<file path="src/rtl/seg_scan_driver_pkg.sv">
// Shared types and segment patterns for the multiplexed 7-segment scan driver.
// Segment patterns are active-low, bit order g..a.
package seg_scan_driver_pkg;

  typedef enum logic [1:0] {
    IDLE  = 2'd0,
    DRIVE = 2'd1,
    GAP   = 2'd2
  } state_t;

  localparam logic [6:0] SEG_0    = 7'h40;
  localparam logic [6:0] SEG_1    = 7'h79;
  localparam logic [6:0] SEG_2    = 7'h24;
  localparam logic [6:0] SEG_3    = 7'h30;
  localparam logic [6:0] SEG_4    = 7'h19;
  localparam logic [6:0] SEG_5    = 7'h12;
  localparam logic [6:0] SEG_6    = 7'h02;
  localparam logic [6:0] SEG_7    = 7'h78;
  localparam logic [6:0] SEG_8    = 7'h00;
  localparam logic [6:0] SEG_9    = 7'h10;
  localparam logic [6:0] SEG_DASH = 7'h3F;
  localparam logic [7:0] SEG_OFF  = 8'hFF;

  // Non-BCD nibbles (A-F) render as a dash so corrupt input is visible.
  function automatic logic [6:0] seg_pattern(input logic [3:0] nib);
    case (nib)
      4'd0:    seg_pattern = SEG_0;
      4'd1:    seg_pattern = SEG_1;
      4'd2:    seg_pattern = SEG_2;
      4'd3:    seg_pattern = SEG_3;
      4'd4:    seg_pattern = SEG_4;
      4'd5:    seg_pattern = SEG_5;
      4'd6:    seg_pattern = SEG_6;
      4'd7:    seg_pattern = SEG_7;
      4'd8:    seg_pattern = SEG_8;
      4'd9:    seg_pattern = SEG_9;
      default: seg_pattern = SEG_DASH;
    endcase
  endfunction

endpackage

</file>
<file path="src/rtl/seg_scan_driver_seg_decode.sv">
// Combinational BCD nibble + decimal point to active-low 8-bit segment pattern.
module seg_decode
  import seg_scan_driver_pkg::*;
(
  input  logic [3:0] nibble,
  input  logic       dp,
  output logic [7:0] seg
);

  assign seg = {~dp, seg_pattern(nibble)};

endmodule

</file>
<file path="src/rtl/seg_scan_driver.sv">
// Multiplexed 7-segment scan driver with double-buffered display register.
// Optional feature: define LEADING_ZERO_BLANK_EN to blank leading zero digits.
module seg_scan_driver
  import seg_scan_driver_pkg::*;
#(
  parameter int DIGITS   = 6,
  parameter int SCAN_CNT = 50_000,
  parameter int GAP_CNT  = 500
) (
  input  logic                  clk,
  input  logic                  rst,
  input  logic [4*DIGITS-1:0]   bcd_din,
  input  logic                  bcd_din_vld,
  input  logic [DIGITS-1:0]     dp_mask,
  output logic [DIGITS-1:0]     sel,
  output logic [7:0]            seg,
  output logic                  frame_done
);

  localparam int CW = $clog2(SCAN_CNT);
  localparam int DW = (DIGITS > 1) ? $clog2(DIGITS) : 1;
  localparam logic [CW-1:0] SLOT_LAST  = CW'(SCAN_CNT - 1);
  localparam logic [CW-1:0] DRIVE_LAST = CW'(SCAN_CNT - GAP_CNT - 1);
  localparam logic [DW-1:0] DIG_LAST   = DW'(DIGITS - 1);
  localparam bit            HAS_GAP    = (GAP_CNT != 0);

  state_t state, state_nxt;
  logic [CW-1:0] cnt;
  logic [DW-1:0] dig;
  logic [DIGITS-1:0][3:0] disp_bcd, shadow_bcd;
  logic [DIGITS-1:0] disp_dp, shadow_dp;
  logic pending;

  logic slot_end, wrap, blank, fd_nxt;
  logic [7:0] dec_seg, seg_nxt;
  logic [DIGITS-1:0] sel_nxt;

  assign slot_end = (cnt == SLOT_LAST);
  assign wrap     = (state != IDLE) && slot_end && (dig == DIG_LAST);

  seg_decode u_dec (
    .nibble (disp_bcd[dig]),
    .dp     (disp_dp[dig]),
    .seg    (dec_seg)
  );

`ifdef LEADING_ZERO_BLANK_EN
  // lz[i]: digit i and everything above it are zero with no dp lit.
  logic [DIGITS-1:0] lz;
  always_comb begin
    lz = '0;
    lz[DIGITS-1] = (disp_bcd[DIGITS-1] == 4'd0) && !disp_dp[DIGITS-1];
    for (int i = DIGITS - 2; i >= 1; i--)
      lz[i] = lz[i+1] && (disp_bcd[i] == 4'd0) && !disp_dp[i];
    lz[0] = 1'b0;
  end
  assign blank = lz[dig];
`else
  assign blank = 1'b0;
`endif

  // Outputs are computed from the current slot position and registered.
  always_comb begin
    state_nxt = state;
    sel_nxt   = '1;
    seg_nxt   = SEG_OFF;
    fd_nxt    = wrap;
    case (state)
      IDLE: if (bcd_din_vld) state_nxt = DRIVE;
      DRIVE: begin
        for (int i = 0; i < DIGITS; i++) sel_nxt[i] = (dig != DW'(i));
        seg_nxt = blank ? SEG_OFF : dec_seg;
        if (HAS_GAP && cnt == DRIVE_LAST) state_nxt = GAP;
      end
      GAP: if (slot_end) state_nxt = DRIVE;
      default: state_nxt = IDLE;
    endcase
  end

  always_ff @(posedge clk) begin
    if (rst) begin
      state      <= IDLE;
      cnt        <= '0;
      dig        <= '0;
      disp_bcd   <= '0;
      disp_dp    <= '0;
      shadow_bcd <= '0;
      shadow_dp  <= '0;
      pending    <= 1'b0;
      sel        <= '1;
      seg        <= SEG_OFF;
      frame_done <= 1'b0;
    end else begin
      state      <= state_nxt;
      sel        <= sel_nxt;
      seg        <= seg_nxt;
      frame_done <= fd_nxt;
      if (state == IDLE) begin
        cnt <= '0;
        dig <= '0;
        if (bcd_din_vld) begin
          disp_bcd <= bcd_din;
          disp_dp  <= dp_mask;
        end
      end else begin
        cnt <= slot_end ? '0 : cnt + 1'b1;
        if (slot_end) dig <= (dig == DIG_LAST) ? '0 : dig + 1'b1;
        // Display only changes at frame wrap; a coincident strobe bypasses the shadow.
        if (wrap) begin
          if (bcd_din_vld) begin
            disp_bcd <= bcd_din;
            disp_dp  <= dp_mask;
            pending  <= 1'b0;
          end else if (pending) begin
            disp_bcd <= shadow_bcd;
            disp_dp  <= shadow_dp;
            pending  <= 1'b0;
          end
        end else if (bcd_din_vld) begin
          shadow_bcd <= bcd_din;
          shadow_dp  <= dp_mask;
          pending    <= 1'b1;
        end
      end
    end
  end

endmodule

</file>
<file path="config.mk">
export PLATFORM = ihp-sg13g2
export DESIGN_NAME = seg_scan_driver
export DESIGN_NICKNAME = d
export VERILOG_FILES = /design/src/rtl/seg_scan_driver_pkg.sv /design/src/rtl/seg_scan_driver_seg_decode.sv /design/src/rtl/seg_scan_driver.sv
export SDC_FILE = /design/constraint.sdc
export NUM_CORES = 1
export LEC_CHECK = 0
export ABC_AREA = 0
export ABC_CLOCK_PERIOD_IN_PS = 1900
export BUFFER_PORTS_ARGS = -buffer_cell sg13g2_buf_2
export CORE_MARGIN = 18
export CORE_UTILIZATION = 55
export DETAILED_ROUTE_END_ITERATION = 6
export GPL_ROUTABILITY_DRIVEN = 0
export PLACE_DENSITY = 0.77
export SLEW_MARGIN = 20
export SYNTH_ARGS = -nofsm -noshare
export SYNTH_HDL_FRONTEND = slang
export SYNTH_SLANG_ARGS = --single-unit
</file>
<file path="constraint.sdc">
create_clock -name clk -period 1.9 [get_ports clk]
set_input_delay 0.19 -clock clk [delete_from_list [all_inputs] [get_ports clk]]
set_output_delay 0.19 -clock clk [all_outputs]
set_load 0.05 [all_outputs]
</file>
==> results of run 1 <==
==> cell type report <==
cell class	count	area [um^2]
Timing Repair Buffer	92	782.0
Tie cell	97	704.0
Sequential cell	97	4752
Fill cell	872	5910
Clock buffer	17	391.9
Clock inverter	15	81.65
Multi-Input combinational cell	394	4182
Inverter	7	38.10
==> power by group <==
part / internal, W / switching [W]
Clock: 0.000660 / 0.000533
Combinational: 0.000168 / 0.000247
Sequential: 0.00285 / 0.0000388
Total: 0.00368 / 0.000818
==> state kept, by name, summed over array words and instances, names as in the netlist, 3 cells and up <==
register,count
shadow_bcd,24
sel,6
shadow_dp,6
cnt,16
dig,3
disp_dp,6
seg,8
disp_bcd,24
==> cells in the final DEF, fill, tap and decap left out, types with 13 or more instances in the layout <==
master    netlist  routed
nor3_2         31      31
o21ai_1        13      13
nand2b_1       14      14
nor2_2         50      50
buf_2          12      48
nor2b_1        14      14
inv_1           7      22
tiehi           1      97
buf_1          16      41
mux2_1         32      32
buf_8           3      16
nor2_1         41      41
dfrbpq_1       97      97
a21oi_1        49      49
nand2_1        85      85
==> metal layers <==
metal	track usage, %	share of wire [%]	up-vias
Metal5	0	0	-
Metal4	0	2.0	0
Metal3	11.35	42	57
Metal2	20.15	56	1702
Metal1	-	-	2115
==> through the flow <==
stage	utilization [%]	total power (W)	setup WS (ns)
finish	64.91	0.004497	0.2306
global route	64.91	0.004663	0.05507
CTS	64.62	0.004523	0.2227
detailed placement	61.81	0.003325	0.2300
global placement	61.81	0.003312	0.3115
floorplan	-	0.003254	0.5706
==> worst register-to-register path: stages (launching register included) <==
cell,delay [ns]
dfrbpq_1,0.22
nor4_2,0.13
nand4_1,0.22
or4_1,0.35
a21oi_2,0.17
buf_1,0.27
nor2_2,0.08
nor3_2,0.09
==> cell families (layout without fill, tap and decap cells) <==
group	Yosys count	count (layout)	share of synthesized area (%)
xor+xnor	16	16	2.449
other cells	1	97	0.07653
compound gates	76	76	7.746
flops	97	97	50.11
buf+inv	46	131	5.720
simple gates	269	269	27.38
mux	33	33	6.524
==> worst paths after layout <==
| check | end | depth (start not counted) |
|---|---|---|
| max | disp_bcd[11] | 7 |
| min | shadow_dp[1] | 3 |
| max reg2reg | disp_bcd[11] | 7 |
| min reg2reg | shadow_bcd[8] | 2 |
==> metrics.md, run 1 <==
| Metric | Value |
|---|---|
| Residual DRC count | 0 |
| Reg clk slew, reported paths | 0.04 ns |
| Post-Layout Inst Area | ~11000 um^2 |
| Top cells by area, synth | dfrbpq_1 (50%), nand2_1 (6.5%), mux2_1 (6.1%) |
| Reg-to-reg slack, setup | 0.23 ns |
| Crit path required time | between 2 and 2.5 ns |
| Setup TNS Final | 0 ns |
| Starting DRT DRC Count | 208 |
| Post-route ant nets | 0 |
| Cell family with most CP delay | simple AND/OR/NAND/NOR gates |
| Leakage | between 400 and 500 nW |
| Count of non-filler cells in the finished layout | 719 |
| Max Cap Viol | 0 |
| CTS resizes | 0 |
| Worst R2R Start | cnt[12] |
| Endpoint class of the critical path | flip-flop |
| Beginning of the worst hold path | dp_mask[1] |
| Die width | 167.3 um |
| Mean Syn Cell Area | around 18 um^2 |
| I/O pin count | 48 |
| Root Buffer | buf_4 |
| Critical-path maximum fanout | 8 |
| CTS Buf Count | 17 |
| Final hold violations | 0 |
| Total gr overflow | 0 |
| WL/cell | 20.86 um |
| GRT Total Usage | between 7 and 8% |
| Ys flop type | dfrbpq_1 |
| Starting Density | 56.31% |
| Critical path class | reg2reg |
| Critical path launch point type | flip-flop |
| Share of cells above drive strength 1 | 20.86% |
| Synth top cells by count | dfrbpq_1 (97), nand2_1 (85), nor2_2 (50), a21oi_1 (49), nor2_1 (41) |
| Total Nets Final | 739 |
| Seq cells post-synth | 97 |
| Metal4 wire len | 302 um |
| Tap cells | 0 |
| VDD IR max | 0.003859 V |
| Status | complete, but fails checks |
| Synthesized instance count | ~540 |
| DRT Metal2 WL | 8.344 mm |
| Worst-margin pin slew | 0.3251 ns |
| Hold crit path type | in2reg |
| Synth cell types | 36 |
| Tmin final | 1.669 ns |
| CP Launch Point | cnt[12] |
| Routed WL | 15.00 mm |
| Post-CTS Setup Inserts | 0 |
| Vias per cell | approximately 5.4 |
| Area Growth Syn to Fin | 15.27% |
| CTS tree | built |
| Initial antenna violation count | 0 |
| CP max stage cell | or4_1 |
| Cells after DPL | 684 |
| Max-fanout violation count | 1 |
| Setup violators final | 0 |
| DR vias | 3874 |
| Die Footprint | ~28000 um^2 |
| Core box area | 16840 um^2 |
| Post-CTS Hold Fix Bufs | 0 |
| Total power per unit cell area | 411.4 nW/um^2 |
| Worst stage delay on the critical path | 0.35 ns |
| Share of the yosys chip area belonging to registers | 50.11% |
| Post-DP Area | 10410 um^2 |
| WHS | 0.02409 ns |
| Critical path cell sequence | nor4_2, nand4_1, or4_1, a21oi_2, buf_1, nor2_2, nor3_2 |
| Port bufs | 47 |
| Synth Cell Area | 9484 um^2 |
| Ant. Diodes | 0 |
| Htree depth | 4 |
| Period utilization | 87.86% |
| Synth top area share | 50.11% |
| # rows | 34 |
| CTS max path bufs | 2 |
| Drt first pass iters | 4 |
| F_max | 0.5990 GHz |
| Metal3 Wirelength | between 6 and 7 mm |
| Top-count cell post-synth | dfrbpq_1 |
| Clock Latency Late Sink | 0.34 ns |
| Failing checks | fanout limit |
| Worst EP arrival | 1.88 ns |
| Clock Sinks | 97 |
| Unrepaired setup endpoints after global routing | false |
| Synth warn | 2 |
| Relative slew margins | 87.04% |
| Max Slew Vio Count | 0 |
| Layout Skew | ~0.0042 ns |
| WP buf/inv | 1 |
| First-pass GRT wire length | 24.81 mm |
| Detailed Place HPWL | between 10 and 15 mm |
| Largest net degree at the start of global routing | 17 |
| Leading area contributor after synthesis | dfrbpq_1 |
| Die H | 167.3 um |
| Via count of the first global-routing pass | 4117 |
Note: power is estimated with default switching activity, not from simulation.
==> run 2, diff against run 1 <==
- ABC_AREA: 0 -> 1
- PLACE_DENSITY: 0.77 -> 0.78
==> run 2 against run 1 <==
Compared with the run above: synthesized cell count shrank 2.4%; final cell count unchanged; via count grew 1.1%; largest power group unchanged; non-clock buffer count up 4; combinational power grew to 2.9 times the previous value; global-route usage up 0.10 points; final area decreased by 7.5%; highest routed layer unchanged; synthesized area fell by 12%; worst setup slack improved by 0.0049 ns; the flow still finishes with violations (fanout limit); critical endpoint is now disp_bcd[1]; count of clock-buffer cells in the layout unchanged; register-to-register slack is essentially flat; clock skew down 0.00086 ns.
==> metrics.md, run 2 <==
| Metric | Value |
|---|---|
| Clock Latency Late Sink | between 0.3 and 0.4 ns |
| Part of the power in registers | 60.0% |
| Max-fanout violation count | 1 |
| Setup TNS Final | 0 ns |
| Endpoint class of the critical path | flip-flop |
| Max Slew Vio Count | 0 |
| Seq cells post-synth | 97 |
| Share of the yosys chip area belonging to registers | 56.67% |
| Synth warn | 2 |
| CP max stage cell | dfrbpq_1 |
| Leading area contributor after synthesis | dfrbpq_1 |
| Synth cell types | 28 |
| Drt first pass iters | 4 |
| Worst hold path cell count | 3 |
| Relative slew margins | 80.74% |
| Post-route ant nets | 0 |
| Initial antenna violation count | 0 |
| Core box area | roughly 15000 um^2 |
| Worst R2R Path Depth | 12 |
| Worst EP arrival | 1.88 ns |
| Leakage | 345.0 nW |
| Via count of the first global-routing pass | 3878 |
| Htree depth | 4 |
| Critical path class | reg2reg |
| Area of the multi-input gates | just over 3000 um^2 |
| Post-DP Area | 9618 um^2 |
| Detailed Place HPWL | 10.93 mm |
| I/O pin count | 48 |
| Reg clk slew, reported paths | 0.04 ns |
| Max Cap Viol | 0 |
| Sw frac | 24.60% |
| Net Sw Power | about 0.0015 W |
| Design Power | 0.005919 W |
| Largest registers | disp_bcd (24), shadow_bcd (24), cnt (16) |
| Starting Density | 56.42% |
| Total Nets Final | 739 |
| # rows | 32 |
| Comb pwr share | 20.2% |
| Commonest non-fill, non-tap cell in the layout | a21oi_1 |
| Largest net degree at the start of global routing | 17 |
| Die H | around 160 um |
| CTS tree | built |
| Tap cells | 0 |
| Total power per unit cell area | between 500 and 600 nW/um^2 |
| Worst stage delay on the critical path | 0.21 ns |
| Synth Cell Area | 8386 um^2 |
| Worst-margin pin slew | 0.4828 ns |
| Top cells by area, synth | dfrbpq_1 (57%), a21oi_1 (11%), o21ai_1 (8.0%) |
| Total gr overflow | 0 |
| Ys flop type | dfrbpq_1 |
| Residual DRC count | 0 |
| Most frequent cells in the layout | a21oi_1 (100), dfrbpq_1 (97), tiehi (97) |
| F_max | roughly 0.6 GHz |
| DR vias | 3917 |
| Cell family with most CP delay | buffers and inverters |
| # fillers | 741 |
| Synth top area share | 56.67% |
| GRT Total Usage | 7.705% |
| Routed WL | 13.95 mm |
| Area Growth Syn to Fin | 20.62% |
| Crit path depth | 12 |
| Crit path required time | 2.12 ns |
| Clock Sinks | 97 |
| Share of cells above drive strength 1 | approximately 11% |
| Critical path cell sequence | inv_1, nor2_2, inv_1, nor2_2, nand3_1, nand2_1, nand2b_1, inv_2, buf_2, buf_1, o21ai_1, a21oi_1 |
| Post-Layout Inst Area | 10120 um^2 |
| Die width | 159.5 um |
| Unrepaired setup endpoints after global routing | false |
| CTS max path bufs | 2 |
| First-pass GRT wire length | roughly 23 mm |
| Tmin final | between 1.5 and 2 ns |
| Top-count cell post-synth | a21oi_1 |
| Status | complete, but fails checks |
| Clk network pwr share | between 10% and 20% |
| Layout Skew | 0.003330 ns |
| Ant. Diodes | 0 |
| Starting DRT DRC Count | ~260 |
| Critical path launch point type | flip-flop |
| FF/Latch Area | 4752 um^2 |
| Die Footprint | roughly 25000 um^2 |
| Synthesized instance count | 525 |
| Mean Syn Cell Area | 15.97 um^2 |
| Hold crit path type | in2reg |
| CTS Buf Count | 17 |
| Port bufs | 47 |
| WL/cell | 19.40 um |
| WP buf/inv | 5 |
| VDD IR max | approximately 0.009 V |
| Root Buffer | buf_4 |
| Synth top cells by count | a21oi_1 (100), dfrbpq_1 (97), o21ai_1 (74), inv_1 (60), nand2_1 (36) |
| Pint | approximately 0.0045 W |
| Failing checks | fanout limit |
| Setup violators final | 0 |
| Vias per cell | 5.448 |
| Final hold violations | 0 |
| Critical-path maximum fanout | 8 |
| Period utilization | roughly 88% |
==> run 2: worst register-to-register path, stage delays in order, from the launching register on <==
cell,delay [ns]
dfrbpq_1,0.21
inv_1,0.09
nor2_2,0.15
inv_1,0.08
nor2_2,0.15
nand3_1,0.15
nand2_1,0.06
nand2b_1,0.07
inv_2,0.09
buf_2,0.14
buf_1,0.18
o21ai_1,0.10
a21oi_1,0.07
==> run 2: layer usage <==
metal	up-vias	routed length (um)	track usage [%]
Metal3	84	5992	11.52
Metal5	-	0	0
Metal2	1718	7518	20.26
Metal4	0	437	0.1243
Metal1	2115	-	-
==> run 2: metrics by stage <==
stage               hold WS [ns]  worst slack [ns]  cells  util, %
CTS                      0.04033            0.1581    719    68.01
global placement          0.2691            0.3165    686    64.71
floorplan                 0.2427            0.6100    621        -
finish                   0.05532            0.2355    719    68.05
detailed placement        0.2803            0.1767    686    64.71
global route             0.01871           0.06999    719    68.05
==> run 2: power by group through the flow <==
stage                     Combinational, W  Sequential [W]  Clock (W)
after floorplan                   0.000809         0.00360          0
after global placement             0.00113         0.00357          0
after detailed placement           0.00118         0.00358          0
after CTS                          0.00119         0.00355    0.00120
after global routing               0.00135         0.00358    0.00129
final                              0.00120         0.00355    0.00117
==> run 2: area by class of cell <==
| class | count | share of cell area [%] |
|---|---|---|
| clock buffer | 17 | 3.874 |
| tie | 97 | 6.960 |
| multi-input combinational | 336 | 30.04 |
| sequential | 97 | 46.98 |
| timing repair buffer | 96 | 8.036 |
| clock inverter | 15 | 0.8072 |
| inverter | 61 | 3.300 |
==> run 2: path summary, 6_finish.rpt <==
path,from,to,slack [ns]
worst min register to register,cnt[0],cnt[0],0.28
worst min-delay path,bcd_din[0],shadow_bcd[0],0.06
worst max register to register,dig[0],disp_bcd[1],0.24
worst max-delay path,dig[0],disp_bcd[1],0.24
==> run 2: timing repair <==
item	in CTS	in global routing
endpoints found under the setup margin	0	2
endpoints found under the hold margin	2	0
setup buffers	0	0
gates resized for setup	0	1
hold buffers	1	0
==> run 2: logic make-up after synthesis <==
logic type | after synthesis | synth area share, %
compound gates | 187 | 20.59
simple gates | 146 | 15.04
other cells | 1 | 0.08655
buf+inv | 91 | 7.097
xor+xnor | 3 | 0.5193
flops | 97 | 56.67
==> run 3, diff against run 2 <==
- CELL_PAD_IN_SITES_DETAIL_PLACEMENT: unset -> 1
- CELL_PAD_IN_SITES_GLOBAL_PLACEMENT: unset -> 1
- CORE_UTILIZATION: 55 -> 47
- PLACE_DENSITY: 0.78 -> 0.92
==> run 3 against run 2 <==
Compared with the run above: the flow still finishes with violations (fanout limit); count of clock-buffer cells in the layout unchanged; sequential share of layout area fell by 0.18 points; worst setup slack lost 0.020 ns; sequential power barely moved; worst hold slack gained 0.0091 ns; critical path type unchanged; critical endpoint is now shadow_dp[5]; largest cell class unchanged; largest power group unchanged.
==> metrics.md, run 3 (synthesis results as in run 2) <==
| Metric | Value |
|---|---|
| Ant. Diodes | 0 |
| Die H | about 170 um |
| Die width | around 170 um |
| Detailed Place HPWL | 12.91 mm |
| Max Slew Vio Count | 0 |
| Part of the power in registers | 59.2% |
| Core box area | 17590 um^2 |
| Layout Skew | 0.007979 ns |
| Largest net degree at the start of global routing | 17 |
| WP buf/inv | 5 |
| CP max stage cell | dfrbpq_1 |
| Commonest non-fill, non-tap cell in the layout | a21oi_1 |
| Area Growth Syn to Fin | 21.07% |
| Comb pwr share | approximately a fifth |
| R2R Path End | shadow_dp[5] |
| CTS max path bufs | 2 |
| Reg-to-reg slack, setup | 0.22 ns |
| Reg clk slew, reported paths | 0.04 ns |
| Starting DRT DRC Count | 252 |
| Critical path cell sequence | inv_1, nor2_2, inv_1, nor2_2, nand3_1, nand2_2, buf_4, buf_8, buf_1, o21ai_1, a21oi_1 |
| Failing checks | fanout limit |
| VDD IR max | around 0.0093 V |
| Share of cells above drive strength 1 | 11.72% |
| Clock Sinks | 97 |
| Clock Latency Late Sink | 0.34 ns |
| Setup crit end | shadow_dp[5] |
| Routed WL | 17.08 mm |
| Root Buffer | buf_4 |
| Total gr overflow | 0 |
| Crit path depth | 11 |
| Post-CTS Setup Inserts | 0 |
| Net Sw Power | between 0.0015 and 0.002 W |
| Initial antenna violation count | 0 |
| Setup TNS Final | 0 ns |
| Critical path launch point type | flip-flop |
| Most frequent cells in the layout | a21oi_1 (100), dfrbpq_1 (97), tiehi (97) |
| Tmin final | approximately 1.7 ns |
| Starting Density | 47.67% |
| Via count of the first global-routing pass | 4329 |
| Worst R2R Start | dig[0] |
| Residual DRC count | 0 |
| Total power per unit cell area | 593.3 nW/um^2 |
| First-pass GRT wire length | ~28 mm |
| Unrepaired setup endpoints after global routing | false |
| Worst stage delay on the critical path | 0.21 ns |
| Worst EP arrival | between 1.5 and 2 ns |
| Critical-path maximum fanout | 8 |
| Port bufs | 47 |
| Tap cells | 0 |
| Hold crit path type | in2reg |
| Clk network pwr share | 19.6% |
| Crit path required time | 2.11 ns |
| Worst R2R Path Depth | 11 |
| GRT Total Usage | 8.354% |
| F_max | 0.5938 GHz |
| Design Power | 0.006024 W |
| # rows | 35 |
| CP Launch Point | dig[0] |
| Setup violators final | 0 |
| Vias per cell | about 5.6 |
| CTS tree | built |
| Post-route ant nets | 0 |
| Cell family with most CP delay | buffers and inverters |
| WL/cell | between 20 and 25 um |
| Endpoint class of the critical path | flip-flop |
| Final hold violations | 0 |
| Total Nets Final | approximately 740 |
| Htree depth | 4 |
| Relative slew margins | 85.78% |
| Max Cap Viol | 0 |
| CTS Buf Count | 17 |
| I/O pin count | 48 |
| Status | complete, but fails checks |
| Critical path class | reg2reg |
| Sw frac | between 20% and 30% |
| Max-fanout violation count | 1 |
| DR vias | 4007 |
| Worst-margin pin slew | 0.3566 ns |
| Pint | 0.004485 W |
| Period utilization | 88.64% |
| Die Footprint | 28760 um^2 |
| Leakage | around 430 nW |
| Drt first pass iters | 4 |
| Largest registers | disp_bcd (24), shadow_bcd (24), cnt (16) |
## run 3: cell types whose count changed in the layout (fill, tap and decap cells not counted), sizes merged
cell | before | now
buf | 112 | 110
## run 3: worst min-delay path by stage
stage	startpoint	endpoint	slack, ns	depth (start not counted)
5_1_grt	bcd_din[1]	shadow_bcd[1]	0.04	3
3_3_place_gp	cnt[0]	cnt[0]	0.27	1
4_1_cts	bcd_din[8]	shadow_bcd[8]	0.05	3
3_5_place_dp	cnt[0]	cnt[0]	0.28	1
2_1_floorplan	rst	state[0]	0.24	1
6_report	bcd_din[9]	shadow_bcd[9]	0.06	3
## run 3: layout make-up
cell class | count | area (um^2)
clock buffers | 17 | 391.9
clock inverters | 15 | 81.65
fillers | 1235 | 7437
inverters | 61 | 333.9
multi-input cells | 336 | 3054
flip-flops and latches | 97 | 4752
tie cells | 97 | 704.0
repair buffers | 94 | 836.4
## run 3: per-layer routing
metal	global-route usage, %	vias up	wire [um]
Metal1	-	2104	-
Metal2	22.66	1829	9616
Metal3	11.83	74	6812
Metal4	0.2546	0	647
Metal5	0	-	0
## run 3: per-stage QoR
stage | worst slack, ns | cells | cell area (um^2) | hold WS [ns] | utilization (%)
floorplan | 0.6100 | 621 | 9083 | 0.2427 | -
global placement | 0.3257 | 683 | 9634 | 0.2694 | 54.77
detailed placement | 0.07650 | 684 | 9642 | 0.2764 | 54.81
CTS | 0.03926 | 717 | 10130 | 0.05387 | 57.60
global route | 0.005333 | 717 | 10150 | 0.03969 | 57.72
finish | 0.2159 | 717 | 10150 | 0.06437 | 57.72
## run 3: worst reg2reg max path, stage delays in order (launching register included)
cell      delay [ns]
dfrbpq_1        0.21
inv_1           0.10
nor2_2          0.16
inv_1           0.09
nor2_2          0.13
nand3_1         0.16
nand2_2         0.13
buf_4           0.15
buf_8           0.08
buf_1           0.17
o21ai_1         0.09
a21oi_1         0.08
## run 3: power groups by stage
stage | Clock, W | Combinational (W) | Sequential [W]
global route | 0.00128 | 0.00145 | 0.00360
CTS | 0.00121 | 0.00127 | 0.00357
finish | 0.00118 | 0.00127 | 0.00357
global placement | 0 | 0.00117 | 0.00357
detailed placement | 0 | 0.00124 | 0.00359
floorplan | 0 | 0.000809 | 0.00360
## run 3: repair_timing
item                                   4_1_cts  5_1_grt
hold buffers                                 1        0
gates resized for setup                      0        3
setup endpoints to repair                    0       12
endpoints found under the hold margin        2        0
